===== src/rtl/pipe_pkg.sv =====
// pipe_pkg: shared state encoding, DX payload field map and field extraction helper.
package pipe_pkg;
    typedef enum logic [1:0] {EMPTY = 2'd0, ONE = 2'd1, TWO = 2'd2} state_e;
    localparam int OCC_W     = 2;
    localparam int DX_WIDTH  = 32;
    localparam int DX_FIELDS = 7;
    localparam int DX_PW     = DX_WIDTH * DX_FIELDS;
    localparam int F_PC  = 0;
    localparam int F_A   = 1;
    localparam int F_B   = 2;
    localparam int F_IR  = 3;
    localparam int F_IMM = 4;
    localparam int F_TGT = 5;
    localparam int F_CTL = 6;
    function automatic logic [DX_WIDTH-1:0] get_field(input logic [DX_PW-1:0] d, input int k);
        return d[k*DX_WIDTH +: DX_WIDTH];
    endfunction
endpackage


===== src/rtl/pipe_slot.sv =====
// pipe_slot: payload register with load enable, async active-low clear and sync zero.
module pipe_slot #(
    parameter int            PW       = 224,
    parameter logic [PW-1:0] ZERO_VAL = '0
) (
    input  logic          clk_i,
    input  logic          rst_ni,
    input  logic          load_i,
    input  logic          zero_i,
    input  logic [PW-1:0] d_i,
    output logic [PW-1:0] q_o
);
    logic [PW-1:0] data_q;
    always_ff @(posedge clk_i or negedge rst_ni)
        if (!rst_ni)     data_q <= '0;
        else if (zero_i) data_q <= ZERO_VAL;
        else if (load_i) data_q <= d_i;
    assign q_o = data_q;
endmodule


===== src/rtl/pipe_stage_skid.sv =====
// pipe_stage_skid: valid/ready pipeline stage with 2-entry skid buffer, stall and flush.
// Define PIPE_STAGE_ZERO_ON_FLUSH_EN to force out_data to FLUSH_VALUE whenever the stage is empty.
module pipe_stage_skid
    import pipe_pkg::*;
#(
    parameter int               WIDTH       = 32,
    parameter int               NUM_FIELDS  = 7,
    parameter logic [WIDTH-1:0] FLUSH_VALUE = '0,
    localparam int              PW          = WIDTH * NUM_FIELDS
) (
    input  logic             clk_i,
    input  logic             rst_ni,
    input  logic             flush_i,
    input  logic             in_valid_i,
    output logic             in_ready_o,
    input  logic [PW-1:0]    in_data_i,
    output logic             out_valid_o,
    input  logic             out_ready_i,
    output logic [PW-1:0]    out_data_o,
    output logic [OCC_W-1:0] occupancy_o
);
    localparam logic [PW-1:0] ZERO_VAL = {NUM_FIELDS{FLUSH_VALUE}};
    state_e        state_q, state_d;
    logic          in_ready_q, in_fire, out_fire;
    logic          main_ld, skid_ld, main_zero, skid_zero;
    logic [PW-1:0] main_d, skid_q;
    assign in_fire  = in_valid_i & in_ready_q;
    assign out_fire = out_valid_o & out_ready_i;
    // in_ready is a flop mirroring "next state is not TWO", so it never depends on out_ready
    always_ff @(posedge clk_i or negedge rst_ni)
        if (!rst_ni) begin
            state_q    <= EMPTY;
            in_ready_q <= 1'b1;
        end else begin
            state_q    <= state_d;
            in_ready_q <= state_d != TWO;
        end
    always_comb begin
        state_d = state_q;
        if (flush_i) state_d = EMPTY;
        else case (state_q)
            EMPTY:   state_d = in_fire ? ONE : EMPTY;
            ONE:     state_d = (in_fire && !out_fire) ? TWO : (!in_fire && out_fire) ? EMPTY : ONE;
            TWO:     state_d = out_fire ? ONE : TWO;
            default: state_d = EMPTY;
        endcase
    end
    always_comb begin
        out_valid_o = state_q != EMPTY;
        in_ready_o  = in_ready_q;
        occupancy_o = state_q == TWO ? OCC_W'(2) : state_q == ONE ? OCC_W'(1) : OCC_W'(0);
        main_ld     = !flush_i && ((state_q == EMPTY && in_fire) || (state_q == ONE && in_fire && out_fire)
                                   || (state_q == TWO && out_fire));
        skid_ld     = !flush_i && state_q == ONE && in_fire && !out_fire;
        main_d      = state_q == TWO ? skid_q : in_data_i;
`ifdef PIPE_STAGE_ZERO_ON_FLUSH_EN
        main_zero   = state_d == EMPTY;
        skid_zero   = flush_i;
`else
        main_zero   = 1'b0;
        skid_zero   = 1'b0;
`endif
    end
    pipe_slot #(.PW(PW), .ZERO_VAL(ZERO_VAL)) u_main (
        .clk_i(clk_i), .rst_ni(rst_ni), .load_i(main_ld), .zero_i(main_zero), .d_i(main_d), .q_o(out_data_o)
    );
    pipe_slot #(.PW(PW), .ZERO_VAL(ZERO_VAL)) u_skid (
        .clk_i(clk_i), .rst_ni(rst_ni), .load_i(skid_ld), .zero_i(skid_zero), .d_i(in_data_i), .q_o(skid_q)
    );
endmodule


===== config.mk =====
export PLATFORM = ihp-sg13g2
export DESIGN_NAME = pipe_stage_skid
export DESIGN_NICKNAME = d
export VERILOG_FILES = /design/src/rtl/pipe_pkg.sv /design/src/rtl/pipe_slot.sv /design/src/rtl/pipe_stage_skid.sv
export SDC_FILE = /design/constraint.sdc
export NUM_CORES = 1
export LEC_CHECK = 0
export BUFFER_PORTS_ARGS = -buffer_cell sg13g2_buf_2
export CAP_MARGIN = 20
export CORE_ASPECT_RATIO = 0.75
export CORE_MARGIN = 24
export CORE_UTILIZATION = 45
export CTS_BUF_LIST = sg13g2_buf_8
export CTS_CLUSTER_SIZE = 4
export DETAILED_ROUTE_END_ITERATION = 6
export PLACE_DENSITY = 0.72
export SYNTH_ARGS = -nofsm -noshare
export SYNTH_HDL_FRONTEND = slang
export SYNTH_SLANG_ARGS = --single-unit

===== constraint.sdc =====
create_clock -name clk_i -period 1.15 [get_ports clk_i]
set_clock_uncertainty 0.1 [all_clocks]
set_input_delay 0.1725 -clock clk_i [delete_from_list [all_inputs] [get_ports clk_i]]
set_output_delay 0.1725 -clock clk_i [all_outputs]
set_load 0.02 [all_outputs]

==> run metrics, run 1 <==
outcome finished with violations; failing checks max-fanout violations, negative setup slack; global route overflow 0; Post-DRT Antenna Nets 0; vias in the first global route 15600; total core area 79000 um^2; Die W 374 um; slew of the pin with the lowest slew margin 0.241 ns; clock root buffer master buf_8; Final Max Slew Viols 0; #FFs+latches synth 451; Metal3 layer wire length in the routed design 33100 um; Max-slew headroom 90.4%; post-synthesis instance area 36000 um^2; # DRC 0; top cell type's share of synthesized area 61.4%; maximum vdd drop 0.0299 V; Die Span Y 293 um; routability cong. 0.523; dominant cell type by area after synthesis dfrbpq_1; final wirelength 89300 um; Synth cell types 20; switching power 10400 uW; syn avg cell area 29.6 um^2; drt first-iter violations 979; starting density of the core 45.6%; Post-DP HPWL 61100 um; gr usage total 10.1%; TritonCTS Sinks 451; Worst Path Buf+Inv 5; Worst-path clk slew 0.03 ns; power share of the clock group 31.6%; max-fanout violation count 1; syn nets 1446; Layout Nets 2528; Initial DRT Pass Iterations 5; Pwr Density 975 nW/um^2; Data arrival, critical path 1.59 ns; Die Area 110000 um^2; WL Metal2 53700 um; Yosys warnings 1; crit path launch type flip-flop; Metal4 wire len 2530 um; DR vias 14300; most frequent cells in the layout mux2_1, buf_2, dfrbpq_1; setup TNS -78.85 ns; share of layout cells above drive strength 1 37.3%; Synth area leaders dfrbpq_1, mux2_1, buf_16; Crit-path slowest cell mux2_1; pin count of the biggest net entering global routing 17; Area growth syn-to-layout 50.7%; CTS max path bufs 4; Min Hold Slack 0.0587 ns; Hold Crit Class primary input to async pin; IO Port Bufs 456; delay-heaviest family, CP buffers and inverters; CP max stage delay 0.20 ns; fmax 717 MHz; routed len/inst 38.6 um; Final Hold Viols 0; Worst setup EP type flip-flop; IO Pins 457; Comb pwr share 15.2%; Seq pwr share 53.1%; Static Leak 2.25 uW; worst setup margin -0.245 ns; Req. time, crit path 1.34 ns; Syn Inst Count 1217; commonest non-fill, non-tap cell in the layout mux2_1; Max-cap violations 0; latest clock arrival within the worst-skew pair 0.41 ns; tap cells 0; vias per cell 6.18; number of antenna diodes 0; post-synthesis sequential area ratio 61.4%; internal power 42500 uW; Crit Path Max Fanout 8; Crit Path Class flip-flop to flip-flop; Sw Share 19.6%; final worst path period share 121%; crit path time final 1.40 ns; setup repair after global routing missed its margin yes; CTS tree built; CTS Buf Count 162; row count 64; H-tree lvl count 5; initial antenna violation count 0; CP Cell Sequence nand2b_2 > buf_4 > buf_8 > buf_8 > buf_16 > buf_2 > mux2_1 > mux2_1; first-pass GRT wire length 128000 um; Final Setup Violations 453
==> layout make-up <==
cell class	count	area, um^2
clock buffers	177	4170
clock inverters	1	5.44
fillers	2972	24800
inverters	3	30.8
multi-input cells	688	12400
flip-flops and latches	451	22100
repair buffers	993	15500
==> cell usage after synthesis <==
cell and number:
nand2_1 2, buf_2 8, nor2_1 2, o21ai_1 1
dfrbpq_1 451, nand3_1 1, buf_1 22, a21oi_1 1
buf_8 8, inv_1 2, inv_4 1, mux2_1 672
nand2b_1 3, buf_16 18, buf_4 19, a21oi_2 1
nor2b_1 2, a22oi_1 1, nand3b_1 1, or2_1 1
==> state kept, by name, indices dropped and copies added (netlist names) <==
register,count
in_ready_o,1
u_skid.q_o,224
state_q,2
u_main.q_o,224
==> per-layer routing <==
metal   vias up  part of all wire [%]  track usage, %
Metal1     7007                     -               -
Metal2     7007                    60            27.7
Metal3      277                    37            14.1
Metal4        0                   2.8           0.360
Metal5        -                     0               0
==> path summary, 6_finish.rpt <==
path | slack, ns | end | start | cells after the start
min in group clk_i | 0.08 | state_q[0] | out_ready_i | 6
setup / recovery | -0.25 | u_main.q_o[107] | state_q[0] | 8
setup reg to reg | -0.25 | u_main.q_o[107] | state_q[0] | 8
max in group asynchronous | 0.32 | u_main.q_o[53] | rst_ni | 5
hold / removal | 0.06 | u_skid.q_o[37] | rst_ni | 2
hold reg to reg | 0.21 | u_skid.q_o[110] | u_skid.q_o[110] | 1
==> timing repair <==
action	4_1_cts	5_1_grt
hold buffers	225	0
endpoints found under the hold margin	451	0
gates resized for setup	206	90
endpoints found under the setup margin	450	455
setup buffers	32	28
cloned	0	0
pin swaps	3	4
==> kinds of logic after synthesis <==
logic type / share of synthesized area [%]
AND/OR/NAND/NOR: 0.293
buffers and inverters: 4.27
AO/OA/AOI/OAI: 0.121
flip-flops: 61.4
multiplexers: 33.9
==> power groups by stage <==
stage	clock network (uW)	logic, uW	registers [uW]
6_report	16700	8060	28100
5_1_grt	17600	8560	28400
4_1_cts	16700	7710	28000
3_5_place_dp	0	6790	28100
3_3_place_gp	0	6690	28000
2_1_floorplan	0	3110	28500
==> per-stage QoR <==
| stage | std cells | cell area (um^2) | util, % | power (uW) | setup WS [ns] |
|---|---|---|---|---|---|
| finish | 2313 | 54200 | 68.6 | 52800 | -0.245 |
| floorplan | 1217 | 36000 | - | 31700 | -0.105 |
| CTS | 2293 | 53000 | 67.1 | 52400 | -0.230 |
| global placement | 1852 | 42100 | 53.3 | 34700 | -0.228 |
| detailed placement | 1858 | 42100 | 53.4 | 34900 | -0.392 |
| global route | 2313 | 54200 | 68.6 | 54500 | -0.306 |
(Power assumes the default switching activity.)
==> run 2, diff against run 1 <==
--- a/config.mk
+++ b/config.mk
@@ -7,13 +7,15 @@
 export LEC_CHECK = 0
 export BUFFER_PORTS_ARGS = -buffer_cell sg13g2_buf_2
 export CAP_MARGIN = 20
+export CELL_PAD_IN_SITES_DETAIL_PLACEMENT = 1
+export CELL_PAD_IN_SITES_GLOBAL_PLACEMENT = 2
 export CORE_ASPECT_RATIO = 0.75
 export CORE_MARGIN = 24
-export CORE_UTILIZATION = 45
+export CORE_UTILIZATION = 38
 export CTS_BUF_LIST = sg13g2_buf_8
 export CTS_CLUSTER_SIZE = 4
 export DETAILED_ROUTE_END_ITERATION = 6
-export PLACE_DENSITY = 0.72
+export PLACE_DENSITY_LB_ADDON = 0.1
 export SYNTH_ARGS = -nofsm -noshare
 export SYNTH_HDL_FRONTEND = slang
 export SYNTH_SLANG_ARGS = --single-unit
==> run 2 against run 1 <==
Register-to-register slack gained 0.05 ns. Sequential share of layout area increased by 1.1 points. Largest cell class unchanged. Global-route usage shrank 1.3 points. Utilization is 12 points lower. Final cell count shrank 1.5%. Die area is 16% higher. Maximum frequency up 4.1%. Design area fell by 2.6%. Routed wire length down 1.1%. The flow still finishes with violations (max-fanout violations, negative setup slack). Clock-buffer cell count stayed put.
==> run metrics, run 2 (same netlist as run 1, synthesis figures left out) <==
routability cong. 0.525; Post-DRT Antenna Nets 0; fin util 57.0%; failing checks max-fanout violations, negative setup slack; Pwr Density 989 nW/um^2; commonest non-fill, non-tap cell in the layout mux2_1; Initial DRT Pass Iterations 4; IO Pins 457; outcome finished with violations; IO Port Bufs 456; pin count of the biggest net entering global routing 17; Static Leak 2.90 uW; Final Setup Violations 451; final worst path period share 117%; Crit-path slowest cell dfrbpq_2; CTS tree built; cell count along the critical path 9; Layout Nets 2494; Die W 403 um; Post-DP HPWL 66300 um; Hold Crit Class primary input to flip-flop; max-fanout violation count 1; Worst R2R Path Depth 9; gr usage total 8.79%; Metal3 layer wire length in the routed design 34500 um; Final Max Slew Viols 0; Max-cap violations 0; Die Area 127000 um^2; CP Cell Sequence buf_8 > nor2_2 > a22oi_1 > a21oi_2 > buf_8 > buf_16 > buf_16 > buf_16 > mux2_1; cell mode on critical path buf_16; Req. time, crit path 1.34 ns; Final Hold Viols 0; drt first-iter violations 525; H-tree lvl count 5; row count 69; Area growth syn-to-layout 46.8%; Worst setup EP type flip-flop; initial antenna violation count 0; Die Span Y 314 um; # DRC 0; final instance area 52800 um^2; CTS max path bufs 4; starting density of the core 38.8%; global route overflow 0; DR vias 13500; final wirelength 88300 um; vias per cell 5.94; Finished Layout Cells 2279; Metal4 wire len 940 um; share of layout cells above drive strength 1 37.3%; CP max stage delay 0.19 ns; number of antenna diodes 0; latest clock arrival within the worst-skew pair 0.41 ns; first-pass GRT wire length 127000 um; Worst-path clk slew 0.03 ns; fmax 746 MHz; Crit Path Class flip-flop to flip-flop; vias in the first global route 15600; crit path time final 1.34 ns; delay-heaviest family, CP buffers and inverters; Max-slew headroom 90.3%; setup repair after global routing missed its margin yes; total design power 52200 uW; placed cell area 42200 um^2; routed len/inst 38.8 um; # placed instances 1837; worst setup margin -0.190 ns; TritonCTS Sinks 451; crit path launch type flip-flop; slew of the pin with the lowest slew margin 0.242 ns; most frequent cells in the layout mux2_1, buf_2, dfrbpq_1; maximum vdd drop 0.0143 V; total core area 92600 um^2; Data arrival, critical path 1.53 ns; WL Metal2 52900 um; pre-CTS setup slack -0.392 ns; clock root buffer master buf_8; tap cells 0; Worst Hold Depth 4; CTS Buf Count 162; Crit Path Max Fanout 8; Worst Path Buf+Inv 5
[run 2: repair_timing]
| item | in CTS | in global routing |
|---|---|---|
| setup buffers | 14 | 27 |
| cloned | 0 | 0 |
| endpoints found under the hold margin | 451 | 0 |
| resized for setup | 74 | 136 |
| hold buffers | 225 | 0 |
| pin swaps | 3 | 4 |
| setup endpoints to repair | 451 | 454 |
[run 2: final cells by class]
type	count	area (um^2)
Clock buffer	177	4170
Clock inverter	1	5.44
Fill cell	5048	39800
Inverter	3	36.3
Multi-Input combinational cell	688	12400
Sequential cell	451	22100
Timing Repair Buffer	959	14100
[run 2: tightest hold or removal path, stage by stage]
cell     delay [ns]
buf_2          0.07
a21oi_2        0.04
buf_4          0.11
mux2_1         0.10
[run 2: through the flow]
step / hold slack (ns) / setup TNS, ns
global route: 0.0111 / -89.31
global placement: 0.208 / -72.41
finish: 0.0529 / -61.41
CTS: 0.00384 / -66.18
detailed placement: 0.209 / -81.04
floorplan: 0.125 / -23.08
[run 2: final timing paths]
path / slack (ns) / endpoint / start
setup / recovery: -0.19 / u_main.q_o[116] / state_q[1]
hold reg to reg: 0.21 / u_main.q_o[46] / u_main.q_o[46]
min in group asynchronous: 0.14 / u_main.q_o[77] / rst_ni
hold / removal: 0.05 / u_main.q_o[24] / flush_i
max in group asynchronous: 0.34 / u_skid.q_o[48] / rst_ni
setup reg to reg: -0.19 / u_main.q_o[116] / state_q[1]
[run 2: layer usage]
layer / vias to the layer above / share of wire [%] / GRT usage, %
Metal2: 6495 / 60 / 23.3
Metal3: 83 / 39 / 12.9
Metal4: 0 / 1.1 / 0.117
Metal1: 6950 / - / -
Metal5: - / 0 / 0
[run 2: power breakdown]
group          total [uW]  switching (uW)  internal [uW]
Sequential          28000            1540          26500
Combinational        7580            3070           4500
Clock               16600            5350          11300
Total               52200            9950          42200
